$ cat src/rtl/ps2_pkg.sv
// Shared definitions for the PS/2 scancode receiver: frame states,
// scancode prefix bytes and the layout of a queued entry.
package ps2_pkg;

    typedef enum logic [1:0] {
        ST_IDLE   = 2'd0,
        ST_DATA   = 2'd1,
        ST_PARITY = 2'd2,
        ST_STOP   = 2'd3
    } ps2_state_t;

    localparam logic [7:0] EXT_PREFIX = 8'hE0;
    localparam logic [7:0] BRK_PREFIX = 8'hF0;

    localparam int RD_WIDTH    = 10;
    localparam int RD_EXT_BIT  = 9;
    localparam int RD_BRK_BIT  = 8;
    localparam int RD_CODE_MSB = 7;
    localparam int RD_CODE_LSB = 0;

    function automatic logic [RD_WIDTH-1:0] packEntry(input logic ext, input logic brk,
                                                      input logic [7:0] code);
        logic [RD_WIDTH-1:0] entry;
        entry = '0;
        entry[RD_EXT_BIT] = ext;
        entry[RD_BRK_BIT] = brk;
        entry[RD_CODE_MSB:RD_CODE_LSB] = code;
        return entry;
    endfunction

endpackage

$ cat src/rtl/ps2_sync_fifo.sv
// Show-ahead synchronous FIFO; a push at full is accepted only when a pop
// happens in the same cycle.
module ps2_sync_fifo #(
    parameter int WIDTH = 10,
    parameter int DEPTH = 8
) (
    input  logic                       clk,
    input  logic                       rst_n,
    input  logic                       i_push,
    input  logic [WIDTH-1:0]           i_wdata,
    input  logic                       i_pop,
    output logic [WIDTH-1:0]           o_rdata,
    output logic                       o_valid,
    output logic                       o_full,
    output logic [$clog2(DEPTH+1)-1:0] o_count
);

    localparam int AW = $clog2(DEPTH);
    localparam int CW = $clog2(DEPTH+1);

    logic [WIDTH-1:0] r_mem [DEPTH];
    logic [AW-1:0]    r_wrPtr;
    logic [AW-1:0]    r_rdPtr;
    logic [CW-1:0]    r_count;
    logic             w_empty;
    logic             w_doPush;
    logic             w_doPop;

    assign w_empty  = (r_count == '0);
    assign o_full   = (r_count == CW'(DEPTH));
    assign w_doPop  = i_pop & ~w_empty;
    assign w_doPush = i_push & (~o_full | w_doPop);

    always_ff @(posedge clk or negedge rst_n) begin
        if (!rst_n) begin
            r_wrPtr <= '0;
            r_rdPtr <= '0;
            r_count <= '0;
        end else begin
            if (w_doPush) r_wrPtr <= r_wrPtr + 1'b1;
            if (w_doPop)  r_rdPtr <= r_rdPtr + 1'b1;
            case ({w_doPush, w_doPop})
                2'b10:   r_count <= r_count + 1'b1;
                2'b01:   r_count <= r_count - 1'b1;
                default: r_count <= r_count;
            endcase
        end
    end

    // Storage needs no reset: the read port is masked while the queue is empty.
    always_ff @(posedge clk) begin
        if (w_doPush) r_mem[r_wrPtr] <= i_wdata;
    end

    assign o_rdata = w_empty ? '0 : r_mem[r_rdPtr];
    assign o_valid = ~w_empty;
    assign o_count = r_count;

endmodule

$ cat src/rtl/ps2_scan_controller.sv
// PS/2 keyboard receiver: synchronizes the bus, deframes 11-bit frames,
// folds E0/F0 prefixes into flags and queues the resulting scancodes.
module ps2_scan_controller
    import ps2_pkg::*;
#(
    parameter int FIFO_DEPTH     = 8,
    parameter int TIMEOUT_CYCLES = 50000
) (
    input  logic                            clk,
    input  logic                            rst_n,
    input  logic                            PS2_CLK,
    input  logic                            PS2_DAT,
    input  logic                            rd_en,
    output logic [RD_WIDTH-1:0]             rd_data,
    output logic                            rd_valid,
    output logic [$clog2(FIFO_DEPTH+1)-1:0] fifo_count,
    input  logic                            err_clear,
    output logic                            overflow,
    output logic                            parity_err,
    output logic                            framing_err
);

    localparam int         TO_W = (TIMEOUT_CYCLES > 1) ? $clog2(TIMEOUT_CYCLES) : 1;
    localparam logic [TO_W-1:0] TO_MAX = TO_W'(TIMEOUT_CYCLES - 1);

    logic [1:0]      r_clkSync;
    logic [1:0]      r_datSync;
    logic            r_clkPrev;
    ps2_state_t      r_state;
    ps2_state_t      w_nextState;
    logic [2:0]      r_bitIdx;
    logic [7:0]      r_shift;
    logic            r_parity;
    logic [TO_W-1:0] r_timeout;
    logic            r_extPending;
    logic            r_brkPending;
    logic            r_overflow;
    logic            r_parityErr;
    logic            r_framingErr;

    logic w_fall;
    logic w_dat;
    logic w_shiftEn;
    logic w_parEn;
    logic w_frameDone;
    logic w_timeoutHit;
    logic w_parOk;
    logic w_good;
    logic w_isExt;
    logic w_isBrk;
    logic w_push;
    logic w_pop;
    logic w_full;

    // Synchronizers idle at 1 so reset release never fakes a falling edge.
    always_ff @(posedge clk or negedge rst_n) begin
        if (!rst_n) begin
            r_clkSync <= 2'b11;
            r_datSync <= 2'b11;
            r_clkPrev <= 1'b1;
        end else begin
            r_clkSync <= {r_clkSync[0], PS2_CLK};
            r_datSync <= {r_datSync[0], PS2_DAT};
            r_clkPrev <= r_clkSync[1];
        end
    end

    assign w_fall = r_clkPrev & ~r_clkSync[1];
    assign w_dat  = r_datSync[1];

    always_ff @(posedge clk or negedge rst_n) begin
        if (!rst_n) r_state <= ST_IDLE;
        else        r_state <= w_nextState;
    end

    always_comb begin
        w_nextState  = r_state;
        w_shiftEn    = 1'b0;
        w_parEn      = 1'b0;
        w_frameDone  = 1'b0;
        w_timeoutHit = 1'b0;
        case (r_state)
            ST_IDLE:   if (w_fall && !w_dat) w_nextState = ST_DATA;
            ST_DATA:   if (w_fall) begin
                           w_shiftEn = 1'b1;
                           if (r_bitIdx == 3'd7) w_nextState = ST_PARITY;
                       end
            ST_PARITY: if (w_fall) begin
                           w_parEn     = 1'b1;
                           w_nextState = ST_STOP;
                       end
            ST_STOP:   if (w_fall) begin
                           w_frameDone = 1'b1;
                           w_nextState = ST_IDLE;
                       end
            default:   w_nextState = ST_IDLE;
        endcase
        // A stalled frame is abandoned; a real edge in the same cycle takes precedence.
        if (r_state != ST_IDLE && !w_fall && r_timeout == TO_MAX) begin
            w_nextState  = ST_IDLE;
            w_timeoutHit = 1'b1;
        end
    end

    always_ff @(posedge clk or negedge rst_n) begin
        if (!rst_n) begin
            r_bitIdx  <= '0;
            r_shift   <= '0;
            r_parity  <= 1'b0;
            r_timeout <= '0;
        end else begin
            if (r_state == ST_IDLE) r_bitIdx <= '0;
            else if (w_shiftEn)     r_bitIdx <= r_bitIdx + 1'b1;
            if (w_shiftEn) r_shift  <= {w_dat, r_shift[7:1]};
            if (w_parEn)   r_parity <= w_dat;
            if (w_fall || r_state == ST_IDLE) r_timeout <= '0;
            else if (r_timeout != TO_MAX)     r_timeout <= r_timeout + 1'b1;
        end
    end

    assign w_parOk = ^{r_shift, r_parity};
    assign w_good  = w_frameDone & w_dat & w_parOk;
    assign w_isExt = w_good & (r_shift == EXT_PREFIX);
    assign w_isBrk = w_good & (r_shift == BRK_PREFIX);
    assign w_push  = w_good & ~w_isExt & ~w_isBrk;
    assign w_pop   = rd_en & rd_valid;

    always_ff @(posedge clk or negedge rst_n) begin
        if (!rst_n) begin
            r_extPending <= 1'b0;
            r_brkPending <= 1'b0;
        end else if (w_push) begin
            r_extPending <= 1'b0;
            r_brkPending <= 1'b0;
        end else begin
            if (w_isExt) r_extPending <= 1'b1;
            if (w_isBrk) r_brkPending <= 1'b1;
        end
    end

    // Sticky flags: a fresh error outranks a simultaneous clear.
    always_ff @(posedge clk or negedge rst_n) begin
        if (!rst_n) begin
            r_overflow   <= 1'b0;
            r_parityErr  <= 1'b0;
            r_framingErr <= 1'b0;
        end else begin
            r_overflow   <= (w_push & w_full & ~w_pop) | (r_overflow & ~err_clear);
            r_parityErr  <= (w_frameDone & ~w_parOk) | (r_parityErr & ~err_clear);
            r_framingErr <= (w_frameDone & ~w_dat) | w_timeoutHit | (r_framingErr & ~err_clear);
        end
    end

    ps2_sync_fifo #(
        .WIDTH (RD_WIDTH),
        .DEPTH (FIFO_DEPTH)
    ) u_fifo (
        .clk     (clk),
        .rst_n   (rst_n),
        .i_push  (w_push),
        .i_wdata (packEntry(r_extPending, r_brkPending, r_shift)),
        .i_pop   (rd_en),
        .o_rdata (rd_data),
        .o_valid (rd_valid),
        .o_full  (w_full),
        .o_count (fifo_count)
    );

    assign overflow    = r_overflow;
    assign parity_err  = r_parityErr;
    assign framing_err = r_framingErr;

endmodule
$ cat config.mk
export PLATFORM = ihp-sg13g2
export DESIGN_NAME = ps2_scan_controller
export DESIGN_NICKNAME = d
export VERILOG_FILES = /design/src/rtl/ps2_pkg.sv /design/src/rtl/ps2_sync_fifo.sv /design/src/rtl/ps2_scan_controller.sv
export SDC_FILE = /design/constraint.sdc
export NUM_CORES = 1
export LEC_CHECK = 0
export BUFFER_PORTS_ARGS = -buffer_cell sg13g2_buf_2
export CORE_MARGIN = 25
export CORE_UTILIZATION = 28
export DETAILED_ROUTE_END_ITERATION = 8
export GPL_TIMING_DRIVEN = 0
export PLACE_DENSITY_LB_ADDON = 0.2
export SETUP_SLACK_MARGIN = 0.05
export SLEW_MARGIN = 20
export SYNTH_ARGS = -nofsm -noshare
export SYNTH_HDL_FRONTEND = slang
export SYNTH_HIERARCHICAL = 1
export SYNTH_SLANG_ARGS = --single-unit
$ cat constraint.sdc
create_clock -name clk -period 2.5 [get_ports clk]
set_clock_uncertainty 0.05 [all_clocks]
set_input_delay 0.25 -clock clk [delete_from_list [all_inputs] [get_ports clk]]
set_output_delay 0.25 -clock clk [all_outputs]
set_load 0.01 [all_outputs]
==> impl.org, run 1 <==
** Outcome
- Outcome :: finished, violations left
- The checks that failed: max-fanout violations.

** Logic synthesis
- XOR/XNOR Fraction of Synth Area :: roughly 3.6%
- In this run the cell area of the synthesized design comes to 11400 µm².
- Area fraction in and, or, nand and nor cells after synthesis :: a little over an eighth
- Summing the areas of all compound-gate instances in the mapped netlist gives ~7.8% of the synthesized area.
- Post-synthesis sequential element count :: 130
- In the post-synthesis netlist, the biggest area contributors are dfrbpq_1 (56%), mux2_1 (15%), o21ai_1 (3.9%).
- Avg Inst Size Synth :: slightly above 20 µm²
- Library cell with the largest summed area after synthesis :: dfrbpq_1
- Multiplexer area fraction after synthesis :: 15.1%
- After synthesis, the netlist uses 32 different library cells.
- Leading register cell type out of synthesis :: dfrbpq_1
- Synthesis produced 554 cells.
- Number of warnings issued by yosys :: 4
- The share of the Yosys chip area taken by registers is a little under three fifths.
- After synthesis, the largest area contributor takes up 55.8% of total cell area.
- By area, the combinational part of the netlist is dominated by multiplexers.

** Setup path
- The worst register-to-register path has a setup slack of 260 ps.
- Data arrival time of the worst path :: 2440 ps
- Launching element type of the critical path :: flip-flop
- Highest net fanout along the worst path :: 8
- R2R depth :: 12
- Slowest cell on crit path :: dfrbpq_2
- The number of buffers and inverters on the critical path is 5.
- Critical path class :: reg2reg
- On the worst path, the slowest cell contributes a delay of roughly 270 ps.
- Counting buffers and inverters, the worst setup path is 12 cells deep.
- The worst setup path is captured at a flip-flop.
- In this design, the largest share of critical-path delay is due to buffers and inverters.
- The critical path goes through buf_2, xnor2_1, xnor2_1, xnor2_1, mux2_2, buf_4, buf_2, nand4_1, nor2b_1, buf_8, buf_1, mux2_1.
- Data on the critical path is required at its endpoint by about 2700 ps.
- Cell repeated most along the worst path :: xnor2_1

** Power
- Ratio of total power to cell area :: approximately 470 nW/µm²
- Worst IR Drop VDD :: around 17 mV
- Leakage power of the design :: 1720 nW
- The design draws approximately 6.6 mW.

** Timing
- The worst pin sits at a relative slew slack of between 80 and 90%.
- Period Utilization, post-route :: between 80% and 90%
- Derived from the worst setup path, the maximum achievable clock frequency is roughly 450 MHz.
- The max-fanout violation count is 1.
- For the finished layout, the period the worst path requires is roughly 2200 ps.
- Setup repair after global routing missed its margin :: no
- The worst path meets setup with about 260 ps of slack.
- The hold violation count in the final report is 0.
- Final slew viol count :: 0
- Setup violations remaining at the end of the flow were counted as 0.
- For the pin with the worst max-slew slack, the measured transition is around 320 ps.

** Finish
- Fillcell total :: roughly 2600
- In the final design database the tool counted 772 nets.
- Fraction of final layout cells sized beyond drive strength 1 :: 13.3%
- Synthesis-to-layout area growth :: 24.3%
- Antenna diodes :: 0
- Once layout is complete, the utilization of the core stands at a little over a third.

** Detailed routing
- Number of nets still failing antenna checks after routing :: 0
- Dividing the detail-routed via count by the number of cells gives 6.01.
- DR WL Metal3 :: 9620 µm
- Wires add up to about 24000 µm.
- Number of detailed-routing iterations run before antenna repair :: 4
- DRC violation total after the first TritonRoute iteration :: between 200 and 300
- WL Metal2 :: 12800 µm
- Routed vias :: 4604
- After detailed routing, the average wire length per cell comes to 31.2 µm.
- Wire length on Metal4 :: 1520 µm
- In the routed design, unresolved DRC markers number 0.

** Clocking
- Level count of the clock H-tree :: 5
- CTS placed an instance of buf_8 at the clock tree root.
- The clock passes through at most 3 buffers.
- Clock-pin slew was measured on the worst setup and hold paths at 20 ps.
- Clock tree from TritonCTS :: built
- The clock reaches the later pin of the worst-skew pair after approximately 370 ps.
- Total clock buffers created by CTS :: a little under 50
- Sink Count :: 130

** Die
- Taps Inserted :: 0
- In this run the vertical extent of the chip is between 200 and 300 µm.
- During I/O placement, the number of pins put on the boundary was 24.
- The die is 252 µm wide.
- The initial utilization of the core area, before any placement, comes to approximately 28%.
- Core Region :: around 40000 µm²
- Row count :: 53
- The die covers ~63000 µm².

** Hold path
- Depth of the worst hold-timing path :: 3
- In this run the worst hold path is classified as in2reg.

** Place
- Prior to clock tree synthesis, the placed netlist has a worst setup slack of -419 ps.
- Detail Placement HPWL :: around 19000 µm
- During placement, the flow inserted port buffers numbering 23.
- Placer Congestion :: 0.441

** Global route
- Maximum number of pins on one net before global-route repair :: 17
- Global-route wire length before repair :: about 36000 µm
- In the global route stage, overall resource usage came out at under 10%.
- The total overflow left after global routing is 0.
- The number of antenna violations at the first check in global routing came to 0.
- The number of global-route vias before repair was 4913.

** Flow run
- Number of max-cap violations :: 0
-- final timing paths --
kind / startpoint / endpoint
max: r_shift[4] / u_fifo/r_mem[7][4]
min: err_clear / overflow
max reg2reg: r_shift[4] / u_fifo/r_mem[7][4]
min reg2reg: r_datSync[0] / r_datSync[1]
max in group asynchronous: rst_n / r_bitIdx[2]
min in group asynchronous: rst_n / u_fifo/r_rdPtr[2]
-- flip-flops by register name, indices dropped and copies added (netlist names), 3 cells and up --
name,count
u_fifo/r_mem,80
r_timeout,16
r_shift,8
u_fifo/o_count,4
r_bitIdx,3
u_fifo/r_rdPtr,3
u_fifo/r_wrPtr,3
-- per-stage QoR --
step / instances / setup TNS, ps / instance area, µm² / hold WS (ps)
after floorplan: 633 / 0 / 12000 / 134
after global placement: 656 / 0 / 12200 / 135
after detailed placement: 713 / -12710 / 12600 / 134
after CTS: 766 / 0 / 14200 / 22.4
after global routing: 766 / 0 / 14200 / 30.9
final: 766 / 0 / 14200 / 53.3
-- layout by cell type, fill, tap and decap left out, drive strengths merged --
cell type and instances:
buf 160, dfrbpq 130, mux2 95, tiehi 80
o21ai 49, nand2b 48, a22oi 26, nor2 23
xnor2 21, inv 16, nand3 15, a21oi 14
nand4 12, nand2 11, and3 11, nor3 10
nor2b 10, xor2 7, and2 7, nand3b 5
nor4 5, or2 4, a21o 3, and4 2
dlygate4sd3 2
-- synthesized netlist by cell type, types with 2 or more instances --
cell	instances
nand4_1	12
inv_1	14
nor2_2	2
nor3_1	9
and2_1	7
nand3b_1	5
buf_1	17
nor2b_1	9
or2_1	4
and4_1	2
nor2_1	21
xor2_1	7
nand2_1	11
buf_8	9
o21ai_1	49
buf_2	3
nor4_1	4
xnor2_1	21
dfrbpq_1	130
nand3_1	15
a21o_1	3
mux2_1	94
nand2b_1	48
a21oi_1	14
and3_1	11
buf_4	2
a22oi_1	26
-- cell families (layout without fill, tap and decap cells) --
kind of cell           after synthesis  count (layout)
AND/OR/NAND/NOR                    163             163
flip-flops                         130             130
multiplexers                        95              95
AO/OA/AOI/OAI                       92              92
buffers and inverters               45             178
XOR/XNOR                            28              28
other                                1              80
-- layout make-up --
cell class | instances | area (µm²) | area share (%)
Sequential cell | 130 | 6370 | 44.9
Clock buffer | 49 | 1500 | 10.6
Tie cell | 80 | 581 | 4.09
Timing Repair Buffer | 82 | 675 | 4.76
Inverter | 14 | 76.2 | 0.537
Clock inverter | 2 | 10.9 | 0.0768
Multi-Input combinational cell | 378 | 4570 | 32.3
Buffer | 31 | 392 | 2.76
-- worst register-to-register path: cells and delay by family, from the launching register on --
family / cells / stage delay (ps)
xor+xnor: 3 / 390
buf+inv: 5 / 770
flops: 1 / 270
mux: 2 / 400
simple gates: 2 / 250
-- repair_timing --
item / 4_1_cts / 5_1_grt
setup buffers: 1 / 0
hold buffers: 2 / 0
resized for setup: 7 / 4
endpoints found under the setup margin: 56 / 40
pin swaps: 1 / 0
hold endpoints to repair: 2 / 0
-- routing by layer --
layer | GRT usage, % | part of all wire [%]
Metal5 | 0 | 0.0042
Metal4 | 0.372 | 6.4
Metal2 | 13.3 | 53
Metal3 | 7.64 | 40
-- where the power goes --
group	internal, mW	switching [mW]	total (mW)
registers	3.07	0.118	3.18
logic	0.345	0.431	0.776
clock network	1.90	0.773	2.67
total	5.31	1.32	6.63
Power figures use the tool's default switching activity.
==> run 2: changes to the inputs <==
--- a/config.mk
+++ b/config.mk
@@ -9,7 +9,6 @@
 export CORE_MARGIN = 25
 export CORE_UTILIZATION = 28
 export DETAILED_ROUTE_END_ITERATION = 8
-export GPL_TIMING_DRIVEN = 0
 export PLACE_DENSITY_LB_ADDON = 0.2
 export SETUP_SLACK_MARGIN = 0.05
 export SLEW_MARGIN = 20
==> impl.org, run 2 (synthesis results as in run 1) <==
** Clocking
- CTS-repair resized insts :: 0 (was 7)
- The clock net sink count was 130 (unchanged).
- The TritonCTS clock tree is built (unchanged).
- The clock network latency to the later pin of the worst-skew pair was 360 ps (was 370 ps).
- The number of buffers inserted during clock tree synthesis came to 49 (unchanged).
- The CTS root buffer was buf_8 (unchanged).
- The clock input transition at the sequential cells of the worst setup and hold paths was 20 ps (about the same).
- Number of buffers between clock root and the deepest sink :: 3 (unchanged)
- Level count of the clock H-tree :: 5 (unchanged)

** Timing
- Worst setup slack after layout :: 437 ps (was 256 ps)
- The final period utilization is 82.5% (was 89.8%).
- The actual slew at the worst max-slew pin is 592 ps (was 321 ps).
- The post-route worst hold slack is 58.0 ps (was 53.3 ps).
- Max_slew headroom :: 76.4% (was 87.2%)
- Setup repair after global routing missed its margin :: no (unchanged)
- Max-fanout violation count :: 1 (unchanged)
- Fmax :: 485 MHz (was 446 MHz)
- Final count of hold timing violations :: 0 (unchanged)
- The clock period minus worst slack was 2060 ps (was 2240 ps).
- The setup TNS after final layout is 0 ps (unchanged).
- Final slew viol count :: 0 (unchanged)
- The final setup violation count is 0 (unchanged).

** Flow run
- Number of max-cap violations :: 0 (unchanged)

** Detailed routing
- The number of vias in the routed layout came to 4427 (was 4604).
- The detailed-route vias per instance came to 6.02 (was 6.01).
- The routed wire length per instance came to 27.9 µm (was 31.2 µm).
- The number of iterations in the first detailed-routing pass was 4 (unchanged).
- DRC violation total after the first TritonRoute iteration :: 224 (was 255)
- The remaining number of nets flagged by the antenna check after routing came to 0 (unchanged).
- The total wire length after detailed routing came to 20500 µm (was 23900 µm).
- The DRC violation count after routing came to 0 (unchanged).

** Setup path
- The master of the slowest instance on the critical path is nor2b_1 (was dfrbpq_2).
- Critical path's top delay family :: XOR/XNOR gates (was buffers and inverters)
- The element type at the critical path start is a flip-flop (unchanged).
- The worst setup path startpoint was r_shift[4] (unchanged).
- Cell repeated most along the worst path :: xnor2_1 (unchanged)
- The maximum net fanout on the critical path is 8 (unchanged).
- Kind of end point of the critical path :: flip-flop (unchanged)
- Worst path bufs/invs :: 2 (was 5)
- The launch instance of the worst register-to-register path was r_shift[4] (unchanged).
- Required time of the critical path :: 2690 ps (about the same)
- The delay of the slowest cell on the worst path was 280 ps (was 270 ps).
- The classification of the worst setup path is reg2reg (unchanged).
- Data arrival time of the worst path :: 2250 ps (was 2440 ps)
- Ordered list of cells on the worst path :: xnor2_1, xnor2_1, xnor2_1, mux2_2, buf_1, nand4_1, nor2b_1, buf_2, mux2_1 (was buf_2, xnor2_1, xnor2_1, xnor2_1, mux2_2, buf_4, buf_2, nand4_1, nor2b_1, buf_8, buf_1, mux2_1)

** Global route
- Residual overflow from global routing :: 0 (unchanged)
- The number of antenna violations at the first check in global routing was 0 (unchanged).
- Vias in the first global route :: 4831 (was 4913)
- Global-route wire length before repair :: 32400 µm (was 36200 µm)
- Maximum number of pins on one net before global-route repair :: 17 (unchanged)
- Tot GR Track Use :: 4.51% (was 5.17%)

** Hold path
- Worst min-delay path startpoint :: err_clear (unchanged)
- The class of the worst hold path was in2reg (unchanged).

** Place
- The instance count after placement with tap cells included was 682 (was 713).
- The number of port buffers is 23 (unchanged).
- The worst slack at placement is 427 ps (was -419 ps).
- The estimated wirelength of the detail-placed design was 14900 µm (was 18600 µm).
- The area of placed instances is 12200 µm² (was 12600 µm²).
- The placer congestion estimate came to 0.441 (about the same).

** Die
- The well-tap cell count is 0 (unchanged).
- Initial standard-cell utilization of the core :: 28.3% (unchanged)
- Row count :: 53 (unchanged)
- The y dimension of the die came to 252 µm (unchanged).
- Core Region :: 40300 µm² (unchanged)
- The floorplan die width is 252 µm (unchanged).
- The I/O pin count is 24 (unchanged).
- The die footprint was 63500 µm² (unchanged).

** Finish
- The final non-filler cell area was 13800 µm² (was 14200 µm²).
- Fraction of final layout cells sized beyond drive strength 1 :: 11.0% (was 13.3%)
- Top library cells by usage in the layout, fill and taps aside: dfrbpq_1 (130), mux2_1 (94), tiehi (80) (was dfrbpq_1 (129), mux2_1 (94), tiehi (80)).
- Fin util :: 34.2% (was 35.2%)
- Net total in the final layout :: 741 (was 772)
- Antenna diodes :: 0 (unchanged)
- The final non-filler cell total was 735 (was 766).
- Largest registers ranked by flip-flop count :: u_fifo/r_mem (80), r_timeout (16), r_shift (8) (unchanged)
- Most common library cell in the layout ignoring fill and taps :: dfrbpq_1 (unchanged)
- Largest reg by FF count :: u_fifo/r_mem (unchanged)
- The flip-flop count of the largest register after layout came to 80 (unchanged).
- Synthesis-to-layout area growth :: 20.7% (was 24.3%)

** Power
- The highest ir drop seen on vdd is 7.86 mV (was 16.9 mV).
- The power density over cell area is 474 nW/µm² (was 467 nW/µm²).
- Final Total Pwr :: 6.54 mW (was 6.63 mW)
- The leakage component of the power is 1740 nW (was 1720 nW).

** Outcome
- Violations in the final reports :: max-fanout violations (unchanged)
- Outcome :: finished, violations left (unchanged)
==> run 2: tightest hold or removal path, delay by kind of cell <==
| family | cells | cell delay (ps) |
|---|---|---|
| buffers and inverters | 1 | 70 |
| and+or+nand+nor | 1 | 40 |
| AOI/OAI and AO/OA | 1 | 80 |
==> run 2: where the power goes <==
part           switching [mW]  internal [mW]
sequential              0.122           3.06
combinational           0.381          0.307
clock                   0.764           1.89
==> run 2: layout make-up <==
cell class                      instances  area [µm²]
Clock buffer                           49        1500
Clock inverter                          2        10.9
Fill cell                            2563       26500
Inverter                               14        76.2
Multi-Input combinational cell        378        4570
Sequential cell                       130        6370
Tie cell                               80         581
Timing Repair Buffer                   82         666
==> run 2: path summary, 6_finish.rpt <==
check / end / slack (ps) / depth (start not counted)
setup / recovery: u_fifo/r_mem[7][3] / 440 / 9
hold / removal: overflow / 60 / 3
setup reg to reg: u_fifo/r_mem[7][3] / 440 / 9
hold reg to reg: r_datSync[1] / 140 / 0
max in group asynchronous: r_timeout[8] / 1770 / 3
min in group asynchronous: r_datSync[1] / 70 / 1
==> run 2: what timing repair did <==
item | CTS | global route
setup buffers | 0 | 0
hold buffers | 2 | 0
hold endpoints to repair | 2 | 0
setup endpoints to repair | 0 | 0
==> run 2: metal layers <==
layer   share of wire [%]  GRT usage (%)  wire length (µm)
Metal5              0.015              0                 3
Metal4               0.49              0               101
Metal3                 45           7.57              9190
Metal2                 55           10.8             11200
==> run 3: changes to the inputs <==
==> constraint.sdc (replaced) <==
create_clock -name clk -period 1.75 [get_ports clk]
set_clock_uncertainty 0.05 [all_clocks]
set_input_delay 0.175 -clock clk [delete_from_list [all_inputs] [get_ports clk]]
set_output_delay 0.175 -clock clk [all_outputs]
set_load 0.01 [all_outputs]
==> impl.org, run 3 (synthesis results as in run 1) <==
** Detailed routing
- The detailed-route vias per instance is 5.87 (was 6.02).
- The routed wire length per instance is 27.4 µm (was 27.9 µm).
- The count of routing violations after the opening detailed-route iteration came to 182 (was 224).
- Number of nets still failing antenna checks after routing :: 0 (unchanged)
- Routed vias :: 4470 (was 4427)
- The Metal3 wire length came to 8920 µm (was 9190 µm).
- Total routed wirelength :: 20900 µm (was 20500 µm)
- The DRC violation count after routing was 0 (unchanged).
- The total Metal4 wirelength after detailed routing was 89 µm (was 101 µm).
- The number of iterations in the first detailed-routing pass came to 4 (unchanged).
- The wire length the detailed router placed on Metal2 is 11900 µm (was 11200 µm).

** Global route
- The number of antenna violations at the first check in global routing came to 0 (unchanged).
- Residual overflow from global routing :: 0 (unchanged)
- The pin count of the biggest net entering global routing was 17 (unchanged).
- The wire length of the first global-routing pass is 32600 µm (was 32400 µm).
- Tot GR Track Use :: 4.52% (was 4.51%)
- The number of global-route vias before repair was 4836 (was 4831).

** Setup path
- Slowest cell on crit path :: dfrbpq_1 (was nor2b_1)
- The data arrival time of the critical path was 1800 ps (was 2250 ps).
- The element type at the critical path end was a flip-flop (unchanged).
- Highest net fanout along the worst path :: 7 (was 8)
- Slowest cell delay on critical path :: 180 ps (was 280 ps)
- The element type at the critical path start was a flip-flop (unchanged).
- The classification of the worst setup path is reg2reg (unchanged).
- Ordered list of cells on the worst path :: nor2b_2, nand4_1, buf_2, nor3_1, mux2_2, buf_4, nand4_1, nor2b_1, buf_4, mux2_1 (was xnor2_1, xnor2_1, xnor2_1, mux2_2, buf_1, nand4_1, nor2b_1, buf_2, mux2_1)
- Required time of the critical path :: 1940 ps (was 2690 ps)

** Finish
- Most common library cell in the layout ignoring fill and taps :: dfrbpq_1 (unchanged)
- Fillcell total :: 2571 (was 2563)
- Largest registers ranked by flip-flop count: u_fifo/r_mem (80), r_timeout (16), r_shift (8) (unchanged).
- The register cell area after layout came to 6380 µm² (was 6370 µm²).
- The flip-flop count of the largest register after layout was 80 (unchanged).
- The fraction of final layout cells with drive strength greater than 1 is 15.1% (was 11.0%).
- The diode insertion count for antenna repair was 0 (unchanged).
- Synthesis-to-layout area growth :: 23.7% (was 20.7%)
- Final instance area :: 14100 µm² (was 13800 µm²)
- Largest reg by FF count :: u_fifo/r_mem (unchanged)
- Net total in the final layout :: 766 (was 741)
- Area of the multi-input gates :: 4600 µm² (was 4570 µm²)
- Top library cells by usage in the layout, fill and taps aside: dfrbpq_1 (125), mux2_1 (94), tiehi (80) (was dfrbpq_1 (130), mux2_1 (94), tiehi (80)).

** Die
- Taps Inserted :: 0 (unchanged)
- The initial standard-cell utilization of the core was 28.3% (unchanged).
- The number of rows created at floorplan came to 53 (unchanged).
- DIE AREA :: 63500 µm² (unchanged)
- The total core area was 40300 µm² (unchanged).
- Count of pins on the block boundary :: 24 (unchanged)
- Overall die height :: 252 µm (unchanged)
- The floorplan die width came to 252 µm (unchanged).

** Timing
- Setup repair after global routing missed its margin :: yes (was no)
- The max-slew violation count came to 0 (unchanged).
- Max_slew headroom :: 87.2% (was 76.4%)
- Period Utilization, post-route :: 92.2% (was 82.5%)
- Worst-margin pin slew :: 321 ps (was 592 ps)
- The clock period minus worst slack was 1610 ps (was 2060 ps).
- Final count of hold timing violations :: 0 (unchanged)
- The setup TNS after final layout was 0 ps (unchanged).
- The timing-limited maximum frequency was 620 MHz (was 485 MHz).
- The max-fanout violation count is 1 (unchanged).
- Number of failing setup endpoints in the final timing report :: 0 (unchanged)

** Power
- Portion of total power attributed to sequential cells :: 48.2% (was 48.8%)
- The switching power was 1.85 mW (was 1.27 mW).
- The highest ir drop seen on vdd came to 7.02 mV (was 7.86 mV).
- Ratio of total power to cell area :: 670 nW/µm² (was 474 nW/µm²)
- Proportion of power drawn by combinational gates :: 11.3% (was 10.5%)
- Cell internal pwr :: 7.61 mW (was 5.27 mW)
- Clock share of power :: 40.4% (was 40.7%)
- The switching fraction of total power is 19.6% (was 19.4%).
- Leakage power of the design :: 1720 nW (was 1740 nW)

** Clocking
- Sink Count :: 130 (unchanged)
- Clock slew seen by the registers of the worst setup and hold paths :: 30 ps (was 20 ps)
- Level count of the clock H-tree :: 5 (unchanged)
- The maximum count of clock buffers along a single path was 3 (unchanged).
- Skew-Pair Late Insertion Delay :: 370 ps (was 360 ps)
- The CTS root buffer is buf_8 (unchanged).
- The TritonCTS clock tree was built (unchanged).
- The number of buffers inserted during clock tree synthesis was 49 (unchanged).

** Outcome
- Outcome :: finished, violations left (unchanged)
- Violations in the final reports: max-fanout violations (unchanged).

** Flow run
- The max-capacitance violation count came to 0 (unchanged).

** Place
- The number of port buffers is 23 (unchanged).
- Placement Cell Area :: 12400 µm² (was 12200 µm²)
- Detail Placement HPWL :: 15000 µm (was 14900 µm)
- The placer congestion estimate was 0.440 (was 0.441).

** Hold path
- The class of the worst hold path is in2reg (unchanged).
[run 3: changes by cell type in the layout (fill, tap and decap cells not counted), moves of 2 or more]
cell and delta:
nor2b_2 +2, buf_4 +6, buf_1 +2, buf_2 +16
dfrbpq_1 -5, dlygate4sd3_1 +2, nor2b_1 -2, dfrbpq_2 +5
[run 3: timing repair]
action,4_1_cts,5_1_grt
setup endpoints to repair,7,75
gates resized for setup,1,23
hold endpoints to repair,10,0
pin swaps,0,4
hold buffers,4,0
setup buffers,2,4
[run 3: critical path: cells and delay by family (launching register included)]
| family | cells | cell delay, ps |
|---|---|---|
| simple gates | 5 | 580 |
| buf+inv | 3 | 380 |
| mux | 2 | 300 |
| flops | 1 | 180 |
[run 3: worst paths after layout]
check,startpoint,slack (ps),to,depth (start not counted)
hold reg to reg,r_clkSync[0],140,r_clkSync[1],0
max in group asynchronous,rst_n,730,r_brkPending,4
setup / recovery,r_clkSync[1],140,u_fifo/r_mem[7][7],10
setup reg to reg,r_clkSync[1],140,u_fifo/r_mem[7][7],10
min in group asynchronous,rst_n,360,r_clkSync[1],2
hold / removal,rd_en,110,u_fifo/o_count[0],4
[run 3: stage by stage]
stage	total power [mW]	hold WS (ps)	instances	setup WS, ps	util, %
after CTS	9.49	75.2	758	66.8	34.8
after global placement	5.62	134	699	81.9	30.8
final	9.46	112	762	137	35.0
after global routing	9.83	86.2	762	39.2	35.0
after detailed placement	5.63	134	699	74.6	30.8
after floorplan	5.25	134	633	55.7	-
[run 3: power groups by stage]
stage,Clock (mW),Combinational (mW),Sequential (mW)
final,3.83,1.07,4.56
after CTS,3.88,1.05,4.56
after detailed placement,0,1.03,4.60
after floorplan,0,0.632,4.61
after global routing,4.03,1.20,4.60
after global placement,0,1.03,4.58
[run 3: final cells by class]
cell class | count | share of cell area [%]
Clock inverter | 2 | 0.0771
Multi-Input combinational cell | 378 | 32.6
Sequential cell | 130 | 45.2
Tie cell | 80 | 4.11
Inverter | 14 | 0.540
Clock buffer | 51 | 10.8
Timing Repair Buffer | 107 | 6.76
[run 3: layer usage]
layer / global-route usage, % / share of wire, %
Metal2: 11.2 / 57
Metal3: 7.25 / 43
Metal4: 0 / 0.43
Metal5: 0 / 0
